File: src/rtl/pipeline_ctrl_pkg.sv
// Shared types and constants for the pipeline stall/flush sequencer.
package pipe_ctrl_pkg;

  // Sequencer states
  typedef enum logic [1:0] {
    RUN      = 2'd0,
    MEM_WAIT = 2'd1,
    ERROR    = 2'd2
  } pipe_state_e;

  // x0 is hardwired to zero and never creates a dependency
  localparam logic [4:0] REG_ZERO = 5'd0;

  localparam int unsigned MEM_TIMEOUT_DEF = 16;
  localparam int unsigned CNT_W_DEF       = 5;

  // Pipeline control word driven toward the stage registers
  typedef struct packed {
    logic pc_write;
    logic ifid_write;
    logic pcsrc;
    logic ifid_flush;
    logic idex_flush;
    logic exmem_flush;
    logic pipe_hold;
  } pipe_ctrl_t;

  // Control word for an unstalled, unflushed cycle
  function automatic pipe_ctrl_t ctrl_normal();
    pipe_ctrl_t c;
    c            = '0;
    c.pc_write   = 1'b1;
    c.ifid_write = 1'b1;
    return c;
  endfunction

endpackage

File: src/rtl/pipeline_ctrl_if.sv
// Data-memory request/ready handshake between the sequencer and the MEM stage.
interface pipeline_ctrl_if;
  logic dmem_req;
  logic dmem_ready;

  modport master (output dmem_req, input dmem_ready);
  modport slave  (input dmem_req, output dmem_ready);
endinterface

File: src/rtl/pipeline_ctrl_hazard_detect.sv
// Load-use hazard detection: a load in EX whose rd feeds the instruction in ID.
module hazard_detect
  import pipe_ctrl_pkg::*;
(
  input  logic       idex_memtoreg,
  input  logic [4:0] idex_rd,
  input  logic [4:0] ifid_rs1,
  input  logic [4:0] ifid_rs2,
  output logic       load_use_stall
);

  // Stall when the load destination matches either source of the ID instruction
  always_comb begin
    load_use_stall = idex_memtoreg & (idex_rd != REG_ZERO) &
                     ((idex_rd == ifid_rs1) | (idex_rd == ifid_rs2));
  end

endmodule

File: src/rtl/pipeline_ctrl.sv
// Central stall/flush sequencer for the 5-stage RV32 pipeline.
// Optional build macro PIPE_PERF_CNT_EN adds stall_cycles / flush_events counters.
module pipeline_ctrl
  import pipe_ctrl_pkg::*;
#(
  parameter int unsigned MEM_TIMEOUT = MEM_TIMEOUT_DEF,
  parameter int unsigned CNT_W       = CNT_W_DEF
) (
  input  logic       clk,
  input  logic       reset,
  input  logic [4:0] ifid_rs1,
  input  logic [4:0] ifid_rs2,
  input  logic [4:0] idex_rd,
  input  logic       idex_memtoreg,
  input  logic       exmem_branch,
  input  logic       exmem_zero,
  input  logic       exmem_memtoreg,
  input  logic       exmem_memwrite,
  pipeline_ctrl_if.master dmem,
  output logic       pc_write,
  output logic       ifid_write,
  output logic       pcsrc,
  output logic       ifid_flush,
  output logic       idex_flush,
  output logic       exmem_flush,
  output logic       pipe_hold,
  output logic       mem_error
`ifdef PIPE_PERF_CNT_EN
  ,
  output logic [31:0] stall_cycles,
  output logic [31:0] flush_events
`endif
);

  localparam logic [1:0] S_RUN      = RUN;
  localparam logic [1:0] S_MEM_WAIT = MEM_WAIT;
  localparam logic [1:0] S_ERROR    = ERROR;

  logic [1:0]       state_q, state_d;
  logic [CNT_W-1:0] cnt_q, cnt_d;
  logic             mem_error_q, mem_error_d;

  logic       mem_op;
  logic       in_error;
  logic       hold_mem;
  logic       take_branch;
  logic       load_use_stall;
  pipe_ctrl_t ctrl;

  hazard_detect u_hazard_detect (
    .idex_memtoreg  (idex_memtoreg),
    .idex_rd        (idex_rd),
    .ifid_rs1       (ifid_rs1),
    .ifid_rs2       (ifid_rs2),
    .load_use_stall (load_use_stall)
  );

  // Hazard qualifiers derived from the current state and MEM-stage inputs
  always_comb begin
    mem_op      = exmem_memtoreg | exmem_memwrite;
    in_error    = (state_q == S_ERROR);
    hold_mem    = mem_op & ~dmem.dmem_ready & ~in_error;
    take_branch = exmem_branch & exmem_zero;
  end

  // Next-state logic for the FSM, wait counter and sticky error flag
  always_comb begin
    state_d     = state_q;
    cnt_d       = cnt_q;
    mem_error_d = mem_error_q;
    case (state_q)
      S_RUN: begin
        if (hold_mem) begin
          state_d = S_MEM_WAIT;
          cnt_d   = CNT_W'(1);
        end
      end
      S_MEM_WAIT: begin
        if (dmem.dmem_ready || !mem_op) begin
          state_d = S_RUN;
          cnt_d   = '0;
        end else if (cnt_q == CNT_W'(MEM_TIMEOUT - 1)) begin
          state_d     = S_ERROR;
          mem_error_d = 1'b1;
        end else if (cnt_q != {CNT_W{1'b1}}) begin
          cnt_d = cnt_q + CNT_W'(1);
        end
      end
      S_ERROR: begin
        mem_error_d = 1'b1;
      end
      default: begin
        state_d = S_RUN;
        cnt_d   = '0;
      end
    endcase
  end

  // Priority mux: error > memory hold > taken branch > load-use > normal
  always_comb begin
    ctrl = ctrl_normal();
    if (reset) begin
      ctrl = '0;
    end else if (in_error || hold_mem) begin
      ctrl           = '0;
      ctrl.pipe_hold = 1'b1;
    end else if (take_branch) begin
      ctrl.pcsrc       = 1'b1;
      ctrl.ifid_flush  = 1'b1;
      ctrl.idex_flush  = 1'b1;
      ctrl.exmem_flush = 1'b1;
    end else if (load_use_stall) begin
      ctrl.pc_write   = 1'b0;
      ctrl.ifid_write = 1'b0;
      ctrl.idex_flush = 1'b1;
    end
  end

  // Drive the control word and handshake onto the ports
  always_comb begin
    pc_write      = ctrl.pc_write;
    ifid_write    = ctrl.ifid_write;
    pcsrc         = ctrl.pcsrc;
    ifid_flush    = ctrl.ifid_flush;
    idex_flush    = ctrl.idex_flush;
    exmem_flush   = ctrl.exmem_flush;
    pipe_hold     = ctrl.pipe_hold;
    mem_error     = mem_error_q & ~reset;
    dmem.dmem_req = mem_op & ~in_error & ~reset;
  end

  // State register with synchronous reset
  always_ff @(posedge clk) begin
    if (reset) begin
      state_q     <= S_RUN;
      cnt_q       <= '0;
      mem_error_q <= 1'b0;
    end else begin
      state_q     <= state_d;
      cnt_q       <= cnt_d;
      mem_error_q <= mem_error_d;
    end
  end

`ifdef PIPE_PERF_CNT_EN
  logic [31:0] stall_cycles_q, stall_cycles_d;
  logic [31:0] flush_events_q, flush_events_d;

  // Count stalled cycles and applied taken branches; both wrap naturally
  always_comb begin
    stall_cycles_d = stall_cycles_q + 32'(~ctrl.pc_write & ~reset);
    flush_events_d = flush_events_q + 32'(ctrl.pcsrc);
  end

  // Performance counter registers
  always_ff @(posedge clk) begin
    if (reset) begin
      stall_cycles_q <= '0;
      flush_events_q <= '0;
    end else begin
      stall_cycles_q <= stall_cycles_d;
      flush_events_q <= flush_events_d;
    end
  end

  assign stall_cycles = stall_cycles_q;
  assign flush_events = flush_events_q;
`endif

endmodule
File: src/flat_wrapper.sv
// flat-port wrapper written by rule: the top's interface ports become plain ports
module pipeline_ctrl_flat import pipe_ctrl_pkg::*;
#(
  parameter int unsigned MEM_TIMEOUT = MEM_TIMEOUT_DEF,
  parameter int unsigned CNT_W       = CNT_W_DEF
)
  (clk, reset, ifid_rs1, ifid_rs2, idex_rd, idex_memtoreg, exmem_branch, exmem_zero, exmem_memtoreg, exmem_memwrite, pc_write, ifid_write, pcsrc, ifid_flush, idex_flush, exmem_flush, pipe_hold, mem_error, dmem_dmem_req, dmem_dmem_ready);
  pipeline_ctrl_if dmem_i ();
  input  logic clk;
  input  logic reset;
  input  logic [4:0] ifid_rs1;
  input  logic [4:0] ifid_rs2;
  input  logic [4:0] idex_rd;
  input  logic idex_memtoreg;
  input  logic exmem_branch;
  input  logic exmem_zero;
  input  logic exmem_memtoreg;
  input  logic exmem_memwrite;
  output logic pc_write;
  output logic ifid_write;
  output logic pcsrc;
  output logic ifid_flush;
  output logic idex_flush;
  output logic exmem_flush;
  output logic pipe_hold;
  output logic mem_error;
  output wire logic [$bits(dmem_i.dmem_req)-1:0] dmem_dmem_req;
  input wire logic [$bits(dmem_i.dmem_ready)-1:0] dmem_dmem_ready;
  assign dmem_dmem_req = dmem_i.dmem_req;
  assign dmem_i.dmem_ready = dmem_dmem_ready;
  pipeline_ctrl #(.MEM_TIMEOUT(MEM_TIMEOUT), .CNT_W(CNT_W)) u_core (.clk(clk), .reset(reset), .ifid_rs1(ifid_rs1), .ifid_rs2(ifid_rs2), .idex_rd(idex_rd), .idex_memtoreg(idex_memtoreg), .exmem_branch(exmem_branch), .exmem_zero(exmem_zero), .exmem_memtoreg(exmem_memtoreg), .exmem_memwrite(exmem_memwrite), .dmem(dmem_i), .pc_write(pc_write), .ifid_write(ifid_write), .pcsrc(pcsrc), .ifid_flush(ifid_flush), .idex_flush(idex_flush), .exmem_flush(exmem_flush), .pipe_hold(pipe_hold), .mem_error(mem_error));
endmodule
File: config.mk
export PLATFORM = ihp-sg13g2
export DESIGN_NAME = pipeline_ctrl_flat
export DESIGN_NICKNAME = d
export VERILOG_FILES = /design/src/rtl/pipeline_ctrl_pkg.sv /design/src/rtl/pipeline_ctrl_if.sv /design/src/rtl/pipeline_ctrl_hazard_detect.sv /design/src/rtl/pipeline_ctrl.sv /design/src/flat_wrapper.sv
export SDC_FILE = /design/constraint.sdc
export NUM_CORES = 1
export LEC_CHECK = 0
export BUFFER_PORTS_ARGS = -buffer_cell sg13g2_buf_2
export CAP_MARGIN = 20
export CORE_AREA = 20 20 83 86
export DETAILED_ROUTE_END_ITERATION = 10
export DIE_AREA = 0 0 103 106
export GPL_TIMING_DRIVEN = 1
export PLACE_DENSITY_LB_ADDON = 0.2
export SLEW_MARGIN = 40
export SYNTH_ARGS = -nofsm -noshare
export SYNTH_HDL_FRONTEND = slang
export SYNTH_HIERARCHICAL = 1
export SYNTH_SLANG_ARGS = --single-unit
File: constraint.sdc
create_clock -name clk -period 1.4 [get_ports clk]
set_clock_uncertainty 0.15 [all_clocks]
set_input_delay 0.28 -clock clk [delete_from_list [all_inputs] [get_ports clk]]
set_output_delay 0.28 -clock clk [all_outputs]
set_load 0.005 [all_outputs]
Yosys cells after proc, flatten, opt, wreduce, memory -nomap -nowiden
Index checks and enable logic that the tools add are counted.

Mux-type cells: 21. Reductions and logical operators: 9. Shifts and indexed selects: 0. $add $sub $neg: 1. $mul: 0. Bitwise operators: 13. Div/mod/pow operators: 0. $lt $le $gt $ge: 0. Equality and inequality tests: 12.

Operators by type and width (number): $mux 5 (4); $pmux 5 s3 (1); $mux 2 (6); $eq 5x5->1 (2); $and 1x1->1 (8); $mux 7 (1); $mux 1 (6); $mux 6 (1); $ne 3x1->1 const B (2); $pmux 2 s3 (1); $reduce_and 3->1 (2); $add 5x1->5 const B (1); $eq 5x4->1 const B (1); $ne 5x5->1 const B (1); $reduce_bool 5->1 (1); $ne 2x1->1 const B (2); $reduce_and 4->1 (1); $ne 3x2->1 const B (1); $not 1->1 (3); $eq 2x1->1 const B (1); $eq 2x2->1 const B (1); $logic_not 2->1 (1); $logic_or 1x1->1 (2); $ne 2x2->1 const B (1); other kinds (4) (5).

Output and inout bits: 9. Memories: 0. Register bits after elaboration: 8. Latch bits: 0. RAM bits: 0. Bits in read-only memories: 0. Word-level logic and storage cells: 59. Bits of input ports: 23.

Longest topological paths before layout
Gate-level depths: netlist of run 1.

Depth after elaboration: 7. Depth in mapped cells: 6. Depth with buffers taken out: 6.

Cells and area by module
Netlist of run 1, hierarchy kept.

By module, submodules not included: pipeline_ctrl (sequential area each 391.9 sq um, cells each 61, area an instance 876.3 sq um, instances 1); hazard_detect (sequential area each 0.0 sq um, cells each 17, area an instance 228.6 sq um, instances 1).

Worst setup path after synthesis of run 1
Ideal clock, no wire load.

Path type: input-to-output. From: input port idex_rd[3]. To: output port pc_write. Path slack: 0.163 ns. Stages on the path: 6. Data arrival time: 0.807 ns. Data required time: 0.970 ns. Path buffers: 1. Cells stage by stage: xor2_1 -> nor3_2 -> nand3_1 -> a21oi_1 -> a21oi_1 -> buf_1.

Cells in the longest elaborated chain, start to end: 7. Elaborated cells between the ends (all ways): 10. Those cells by class: eq/ne: 2; mux: 4; bitwise: 3; reduce/logical: 1.

RTL lines: from (decl) (RTL line flat_wrapper.sv:13) `input logic [4:0] idex_rd;`; $eq 5x5->1 / $reduce_bool 5->1 (equally long branches) (RTL line pipeline_ctrl_hazard_detect.sv:15, pipeline_ctrl_hazard_detect.sv:14); $or 1x1->1 / $and 1x1->1 (equally long branches) (RTL line pipeline_ctrl_hazard_detect.sv:15, pipeline_ctrl_hazard_detect.sv:14); $and 1x1->1 * (RTL line pipeline_ctrl_hazard_detect.sv:14) `load_use_stall = idex_memtoreg & (idex_rd != REG_ZERO) &`; net u_core.load_use_stall (RTL line pipeline_ctrl.sv:47) `logic load_use_stall;`; $mux 2 * (RTL line pipeline_ctrl.sv:112) `end else if (load_use_stall) begin`; $mux 2 * (RTL line pipeline_ctrl.sv:107) `end else if (take_branch) begin`; $mux 6 * (RTL line pipeline_ctrl.sv:104) `end else if (in_error || hold_mem) begin`; $mux 7 * (RTL line pipeline_ctrl.sv:102) `if (reset) begin`; to (decl) (RTL line flat_wrapper.sv:19) `output logic pc_write;`.

Mark *: on every way through the listed nets, which the timed path passes. The rest lies on a longest branch.

Worst setup path in the final report of run 1
From: input port ifid_rs2[1]. To: output port idex_flush.

Cells in the longest elaborated chain, start to end: 7.

RTL lines: from (decl) (RTL line flat_wrapper.sv:12) `input logic [4:0] ifid_rs2;`; $eq 5x5->1 (RTL line pipeline_ctrl_hazard_detect.sv:15) `((idex_rd == ifid_rs1) | (idex_rd == ifid_rs2));`; $or 1x1->1 (RTL line pipeline_ctrl_hazard_detect.sv:15); $and 1x1->1 (RTL line pipeline_ctrl_hazard_detect.sv:14); net u_core.load_use_stall (RTL line pipeline_ctrl.sv:47); $mux 1 (RTL line pipeline_ctrl.sv:112); $mux 1 (RTL line pipeline_ctrl.sv:107); $mux 6 (RTL line pipeline_ctrl.sv:104); $mux 7 (RTL line pipeline_ctrl.sv:102); to (decl) (RTL line flat_wrapper.sv:23) `output logic idex_flush;`.

The timed path passes the listed nets, and every way through them passes these cells.

==> flow_summary.yaml, run 1 <==
yosys:
  synthCells: 78
  syn_area_per_cell_um2: 14.2
  synth-seq-cells: 8
  synth.distinct_cells: 26
  netlist_area_um2: 1100
  synth_area_leader_cell: "dfrbpq_1"
  yosys_warnings: 5
  synthTopCellsByArea: "dfrbpq_1 (35%), xor2_1 (7.9%), xnor2_1 (6.6%)"
  yosysTopAreaCellShare: 0.355
  synth.yosys.seq_area_share: 0.355
timing:
  whs_ps: 133
  fin_tns_setup_ps: 0
  fmax_mhz: 719
  hold_viol: 0
  finalSetupViolations: 0
  relSlewSlack: 0.899
  rsz0062_at_grt: "true"
  drv_slew: 0
  min_period_ps: 1390
  drv_fanout: 0
  worst_pin_slew_ps: 254
  fin_crit_sh: 0.993
finish:
  final_common_cell: "buf_2"
  fill_cells: 246
  seq_area_um2: 394
  nets: 142
  multi_input_area_um2: 651
  stdcell_area_um2: 1590
  syn_to_final_growth_pct: 43.8
  fin_util: 0.421
  final_layout_size_suffix_gt1_frac: 0.385
  antenna_cells_inserted: 0
  layout_common_cells: "buf_2 (30), nor2_1 (8), tiehi (8), dfrbpq_1 (7), xor2_1 (6)"
drt:
  num_vias: 607
  finalWirelength_mm: 2.58
  ant_nets: 0
  firstDrtPassIters: 3
  wire_per_inst_um: 22.1
  routed_via_density: 5.19
  drt_iter0_drc: 17
  drc: 0
clock_tree:
  cts_setup_buffers: 0
  cts_hold_buffers: 0
  htreeDepth: 1
  cts_buffers: 3
  cts.sinks: 8
  insertion_delay_ps: 150
  cts_tree: "built"
  cts_buffer_depth: 2
  path_clk_slew_ps: 50
  cts_root_buffer: "buf_2"
floorplan:
  core_um2: 3770
  die_x_um: 103
  die-area_um2: 10900
  initial_core_util: 0.293
  io_pins: 32
  die_h_um: 106
  nWellTaps: 0
  rows: 16
power:
  total_leakage_power_nw: 145
  combPwrFrac: 0.199
  vdd_drop_max_v: 0.00246
  power.internal_mw: 0.414
  power_mw: 0.511
  power.share.sequential: 0.620
  power_density_nw_per_um2: 321
  switchingPower_mw: 0.0967
  clkPwrFrac: 0.181
  sw_frac_of_total: 0.189
run_status:
  status: "finished, final reports clean"
placed_design:
  dp_hpwl_mm: 2.20
  dpl-instance-area_um2: 1420
  place_congestion: 0.549
  io_buffers: 31
worst_setup_path:
  worstPathMaxFanout: 2
  crit_arrival_ps: 960
  end_kind: "output pin"
  start_kind: "primary input"
  crit_required_ps: 970
  worstSetupPathType: "primary input to output pin"
global_route:
  grt_usage: 0.0319
  grt_pass1_vias: 635
  antenna_found_initial: 0
  grt_start_max_net_pins: 8
  grt_pass1_wl_mm: 3.80
  grt_overflow_total: 0
job:
  cap_viol_max_count: 0
min_path:
  hold_class: "register to register"
final timing paths:
check | from | end | slack [ps] | cells after the start
max reg2reg | u_core/state_q[0] | u_core/cnt_q[2] | 320 | 4
max | ifid_rs2[1] | idex_flush | 10 | 8
min reg2reg | u_core/cnt_q[4] | u_core/cnt_q[4] | 130 | 2
min | u_core/cnt_q[4] | u_core/cnt_q[4] | 130 | 2
cell usage after synthesis (all sizes together):
master / count
or4: 1
nand2b: 1
tiehi: 1
a22oi: 2
nand2: 3
inv: 6
and2: 1
nor4: 1
dfrbpq: 8
buf: 4
o21ai: 3
nor3: 7
a21o: 1
xnor2: 5
nand3: 4
a21oi: 7
nor2b: 2
a221oi: 1
nand4: 2
xor2: 6
or3: 2
nor2: 10
metrics by stage:
| stage | instances | worst slack (ps) |
|---|---|---|
| after floorplan | 85 | 163 |
| after global placement | 114 | 19.6 |
| after detailed placement | 114 | 6.30 |
| after CTS | 117 | 4.09 |
| after global routing | 117 | -42.9 |
| final | 117 | 9.65 |
layout make-up:
cell class | instances | area share
sequential | 8 | 0.248
timing repair buffer | 33 | 0.264
clock buffer | 3 | 0.0171
tie | 8 | 0.0365
inverter | 6 | 0.0251
multi-input combinational | 59 | 0.410
flip-flops by register name (all words and copies together) (netlist names):
signal and cells:
u_core/cnt_q 5, u_core/mem_error_q 1, u_core/state_q 2
worst max-delay path: stages:
cell	delay [ps]
buf_16	60
xor2_1	100
nor3_2	110
nand3_1	100
a21oi_2	120
inv_2	50
a21oi_2	60
buf_2	90
repair_timing:
action,in CTS,in global routing
gates cloned,0,0
resized for setup,0,13
endpoints found under the setup margin,1,6
pin swaps,1,8
power by group through the flow:
stage / combinational (mW) / sequential [mW] / clock, mW
after floorplan: 0.0437 / 0.320 / 0
after detailed placement: 0.0830 / 0.321 / 0
after global routing: 0.110 / 0.317 / 0.104
after CTS: 0.0833 / 0.316 / 0.0951
after global placement: 0.0816 / 0.321 / 0
final: 0.102 / 0.317 / 0.0923
metal layers:
metal   track usage  wire [um]  share of wire  vias to the layer above
Metal2       0.0680       1230           0.48                      262
Metal1            -          -              -                      341
Metal4            0         13         0.0050                        0
Metal3       0.0602       1340           0.52                        4
Metal5            0          0              0                        -
cell families after synthesis:
group                  count (synthesis)  share of synthesized area
AND/OR/NAND/NOR                       34                      0.301
AO/OA/AOI/OAI                         14                      0.126
XOR/XNOR                              11                      0.145
buffers and inverters                 10                     0.0673
flip-flops                             8                      0.355
other                                  1                    0.00657
No activity file was read; power rests on OpenSTA's default activity.
==> run 2: changes to the inputs <==
--- a/config.mk
+++ b/config.mk
@@ -12,8 +12,8 @@
 export DIE_AREA = 0 0 103 106
 export GPL_TIMING_DRIVEN = 1
 export PLACE_DENSITY_LB_ADDON = 0.2
+export SETUP_SLACK_MARGIN = 0.5
 export SLEW_MARGIN = 40
 export SYNTH_ARGS = -nofsm -noshare
 export SYNTH_HDL_FRONTEND = slang
-export SYNTH_HIERARCHICAL = 1
 export SYNTH_SLANG_ARGS = --single-unit
==> run 2 against run 1 <==
Effect of this change:
- global-route usage grew 0.74 points
- hold slack better by 11 ps
- sequential share of layout area fell by 3.3 points
- critical path depth shrank 1
- clock-buffer cell count rose by 1
- area after synthesis decreased by 1.6%
- clock power grew 11%
- final cell count grew 18%
- setup slack worse by 5.8 ps
- first-iteration DRC count rose to 5.4 times the previous value
- critical endpoint is now ifid_write
==> flow_summary.yaml, run 2 <==
finish:
  final_layout_size_suffix_gt1_frac: 0.486
  regMostFlops: "u_core.cnt_q"
  multi_input_area_um2: 693
  stdcell_count: 138
  antenna_cells_inserted: 0
  largest_reg_flops: 5
  layout_common_cells: "buf_2 (30), buf_1 (19), xor2_1 (10), tiehi (8)"
  syn_to_final_growth_pct: 72.1
  nets: 162
  seq_area_um2: 401
  fill_cells: 230
  fin_util: 0.496
  reg_top3: "u_core.cnt_q x5, u_core.state_q x2, u_core.mem_error_q x1"
  final_common_cell: "buf_2"
yosys:
  synth_top_cells_by_count: "xor2_1 (10), nor2_1 (9), dfrbpq_1 (8)"
  yosys.area_share.simple: 0.339
  synthTopCellsByArea: "dfrbpq_1 (36%), xor2_1 (13%), nor2_1 (6.0%)"
  netlist_area_um2: 1090
  synth-seq-cells: 8
  synth_area_leader_cell: "dfrbpq_1"
  synth-compound-area-share: 0.100
  synth.most_common_cell: "xor2_1"
  yosys_warnings: 1
  synth_comb_area_leader: "simple AND/OR/NAND/NOR gates"
  synth.distinct_cells: 24
  synth.yosys.seq_area_share: 0.361
  syn_area_per_cell_um2: 14.5
  synthCells: 75
  synthXorXnorAreaFrac: 0.147
  yosysTopAreaCellShare: 0.361
  synth_ff_type: "dfrbpq_1"
  synthMuxAreaShare: 0
worst_setup_path:
  crit_required_ps: 970
  worstSetupPathType: "primary input to output pin"
  rr_endpoint: "u_core.cnt_q[2]"
  r2r-start: "u_core.state_q[1]"
  start_kind: "primary input"
  crit_path_start: "idex_rd[2]"
  slowest_delay_ps: 120
  ff2ff_setup_slack_ps: 380
  end_kind: "output pin"
  worstPathMaxFanout: 3
  path_cells: "buf_8, xor2_1, nor3_2, a22oi_1, nor2_1, a21oi_2, buf_2"
  crit_end: "ifid_write"
  worstRegToRegCells: 5
  crit_arrival_ps: 970
  cp_slowest_cell: "xor2_1"
global_route:
  grt_start_max_net_pins: 9
  grt_pass1_vias: 700
  grt_overflow_total: 0
  antenna_found_initial: 0
  grt_usage: 0.0393
  grt_pass1_wl_mm: 4.49
timing:
  finalSetupViolations: 0
  hold_viol: 0
  drv_fanout: 0
  rsz0062_at_grt: "true"
  fin_crit_sh: 0.997
  fmax_mhz: 716
  worst_pin_slew_ps: 195
  drv_slew: 0
  min_period_ps: 1400
  relSlewSlack: 0.922
drt:
  num_vias: 701
  wl_metal3_mm: 1.35
  firstDrtPassIters: 4
  drt_iter0_drc: 92
  drc: 0
  wire_per_inst_um: 22.4
  ant_nets: 0
  finalWirelength_mm: 3.09
  routed_via_density: 5.08
  dr_wl_metal4_um: 84
  wl_metal2_mm: 1.65
clock_tree:
  cts_tree: "built"
  cts_root_buffer: "buf_2"
  cts_hold_buffers: 0
  htreeDepth: 1
  cts.sinks: 8
  cts_buffers: 3
  insertion_delay_ps: 160
  path_clk_slew_ps: 60
  cts_buffer_depth: 2
floorplan:
  core_um2: 3770
  nWellTaps: 0
  rows: 16
  die_h_um: 106
  initial_core_util: 0.288
  io_pins: 32
  die-area_um2: 10900
  die_x_um: 103
placed_design:
  place_congestion: 0.587
  dp_hpwl_mm: 2.06
  dp_cells: 111
  io_buffers: 31
job:
  cap_viol_max_count: 0
power:
  power_density_nw_per_um2: 290
  total_leakage_power_nw: 132
  vdd_drop_max_v: 0.00114
run_status:
  status: "finished, final reports clean"
min_path:
  hold_class: "register to register"
==> run 2: layout make-up <==
cell class	instances	area share
Multi-Input combinational cell	58	0.371
Tie cell	8	0.0310
Clock buffer	4	0.0184
Timing Repair Buffer	56	0.353
Sequential cell	8	0.214
Inverter	4	0.0126
==> run 2: critical path, delay by kind of cell <==
kind                   cells  cell delay (ps)
AND/OR/NAND/NOR            2              220
buffers and inverters      2              150
AO/OA/AOI/OAI              2              200
XOR/XNOR                   1              120
==> run 2: kinds of logic after synthesis <==
group / after synthesis
AO/OA/AOI/OAI: 10
XOR/XNOR: 11
buffers and inverters: 8
flip-flops: 8
other: 1
AND/OR/NAND/NOR: 37
==> run 2: routing by layer <==
metal,global-route usage,part of all wire,vias up
Metal5,0,0.0029,-
Metal4,0.00184,0.027,2
Metal3,0.0592,0.44,18
Metal2,0.103,0.53,300
Metal1,-,-,381
==> run 2: power breakdown <==
group | switching [mW] | total (mW) | internal [mW]
combinational | 0.0505 | 0.124 | 0.0740
clock | 0.0520 | 0.102 | 0.0504
sequential | 0.00182 | 0.316 | 0.314
==> run 2: how the worst min path moves through the flow <==
stage	from	endpoint	slack [ps]	cells after the start
finish	u_core.cnt_q[4]	u_core.cnt_q[4]	140	2
global route	u_core.cnt_q[4]	u_core.cnt_q[4]	160	2
CTS	u_core.cnt_q[4]	u_core.cnt_q[4]	150	2
detailed placement	u_core.cnt_q[4]	u_core.cnt_q[4]	130	2
global placement	u_core.cnt_q[4]	u_core.cnt_q[4]	130	2
floorplan	u_core.cnt_q[4]	u_core.cnt_q[4]	110	2
==> run 2: timing repair <==
action                                  in CTS  in global routing
setup buffers                               19                  4
endpoints found under the setup margin      17                 17
endpoints found under the hold margin        0                  0
resized for setup                           18                 10
pin swaps                                   24                 22
==> run 2: stage by stage <==
stage	total power [mW]	TNS, ps	worst slack, ps	cell area, um^2	hold WS [ps]
after floorplan	0.365	0	154	1170	113
after global placement	0.403	0	8.57	1430	126
after detailed placement	0.404	0	8.06	1430	128
after CTS	0.531	0	31.8	1760	147
after global routing	0.564	-95.7	-40.1	1870	163
final	0.543	0	3.84	1870	144
==> run 3: changes to the inputs <==
--- a/config.mk
+++ b/config.mk
@@ -5,11 +5,12 @@
 export SDC_FILE = /design/constraint.sdc
 export NUM_CORES = 1
 export LEC_CHECK = 0
-export BUFFER_PORTS_ARGS = -buffer_cell sg13g2_buf_2
 export CAP_MARGIN = 20
 export CORE_AREA = 20 20 83 86
+export CTS_BUF_LIST = sg13g2_buf_4
 export DETAILED_ROUTE_END_ITERATION = 10
 export DIE_AREA = 0 0 103 106
+export DONT_BUFFER_PORTS = 1
 export GPL_TIMING_DRIVEN = 1
 export PLACE_DENSITY_LB_ADDON = 0.2
 export SETUP_SLACK_MARGIN = 0.5
==> run 3 against run 2 <==
Effect of this change:
- die area stayed put
- wire length is 22% lower
- non-clock buffer count is 37 lower
- via count is 21% lower
- global-route usage is 0.66 points lower
- register-to-register slack worse by 50 ps
- combinational power is 50% lower
- design area is 26% lower
- hold slack worse by 140 ps
- fmax is 13% higher
- power is 4.3% lower
==> flow_summary.yaml, run 3 (same netlist as run 2, synthesis figures left out) <==
run_status:
  status: "finished, final reports clean"
global_route:
  grt_pass1_wl_mm: 3.77
  grt_pass1_vias: 609
  metal4_usage: 0
  antenna_found_initial: 0
  grt_use_metal2: 0.0759
  use_metal3: 0.0573
  globalRoute.busiestLayer: "Metal2"
  grt_usage: 0.0327
  grt_overflow_total: 0
  grt_start_max_net_pins: 13
worst_setup_path:
  r2r-start: "u_core.state_q[1]"
  worstPathMaxFanout: 3
  cp_num_buf_inv: 0
  worstSetupPathType: "primary input to output pin"
  slowest_delay_ps: 190
  cp_top_family: "simple AND/OR/NAND/NOR gates"
  crit_arrival_ps: 800
  cp_slowest_cell: "or4_1"
  ff2ff_setup_slack_ps: 330
  end_kind: "output pin"
  path_cells: "or4_1, o21ai_1, nor3_2, or2_1"
  crit_required_ps: 970
  start_kind: "primary input"
  crit_path_start: "idex_rd[3]"
clock_tree:
  cts_buffer_depth: 2
  insertion_delay_ps: 170
  htreeDepth: 1
  cts_tree: "built"
  cts_root_buffer: "buf_4"
  cts_buffers: 3
  cts_hold_buffers: 0
  path_clk_slew_ps: 40
  cts.sinks: 8
finish:
  antenna_cells_inserted: 0
  layout_common_cells: "xor2_1 (10), buf_1 (10), nor3_2 (8), buf_2 (8), tiehi (8)"
  regMostFlops: "u_core.cnt_q"
  nets: 125
  final_layout_size_suffix_gt1_frac: 0.366
  fin_util: 0.369
  largest_reg_flops: 5
  reg_top3: "u_core.cnt_q x5, u_core.state_q x2, u_core.mem_error_q x1"
  syn_to_final_growth_pct: 28.2
  stdcell_count: 101
  stdcell_area_um2: 1390
floorplan:
  io_pins: 32
  die-area_um2: 10900
  die_x_um: 103
  rows: 16
  nWellTaps: 0
  initial_core_util: 0.288
  die_h_um: 106
  core_um2: 3770
placed_design:
  io_buffers: 0
  dp_cells: 79
  post-place-ws_ps: 152
  place_congestion: 0.563
  dpl-instance-area_um2: 1140
  dp_hpwl_mm: 1.72
timing:
  fmax_mhz: 812
  fin_tns_setup_ps: 0
  whs_ps: 8.06
  drv_slew: 0
  fin_crit_sh: 0.879
  worst_pin_slew_ps: 134
  finalSetupViolations: 0
  relSlewSlack: 0.947
  drv_fanout: 0
  hold_viol: 0
  min_period_ps: 1230
  rsz0062_at_grt: "true"
  setup_ws_ps: 169
power:
  vdd_drop_max_v: 0.00205
  power_density_nw_per_um2: 373
  total_leakage_power_nw: 152
  power_mw: 0.519
min_path:
  hold_class: "primary input to register"
  min_from: "reset"
drt:
  routed_via_density: 5.47
  firstDrtPassIters: 4
  drt_iter0_drc: 15
  num_vias: 552
  finalWirelength_mm: 2.42
  drc: 0
  ant_nets: 0
  wire_per_inst_um: 24.0
job:
  cap_viol_max_count: 0
## run 3: changes by cell type in the layout (fill, tap and decap cells not counted)
cell and delta:
buf_2 -22, buf_1 -9, buf_8 -6, buf_16 -2, buf_4 +1, inv_1 +1
nand2_1 +1, nand2_2 -1, nor2_1 +1, nor2_2 -1, nor3_1 -1, nor3_2 +1
## run 3: cell type report
class                      count  area, um^2
clock buffer                   3        43.5
fill                         254        2380
timing repair buffer          19         169
inverter                       4        23.6
tie                            8        58.1
sequential                     8         401
multi-input combinational     58         693
clock inverter                 1        5.44
## run 3: report_power, final
part           internal (mW)  switching [mW]
logic                 0.0310          0.0316
registers              0.315         0.00227
clock network         0.0806          0.0586
total                  0.427          0.0924
## run 3: layer usage
metal   vias to the layer above  wire [um]
Metal1                      309          -
Metal5                        -          0
Metal2                      241       1220
Metal4                        0          8
Metal3                        2       1190
## run 3: worst paths after layout
check             depth (start not counted)                 end
setup reg to reg                          6     u_core.cnt_q[3]
hold / removal                            1  u_core.mem_error_q
hold reg to reg                           2     u_core.cnt_q[4]
setup / recovery                          4          idex_flush
## run 3: timing repair
action	4_1_cts	5_1_grt
pin swaps	15	10
setup buffers	13	5
hold endpoints to repair	0	0
gates resized for setup	5	12
endpoints found under the setup margin	16	17
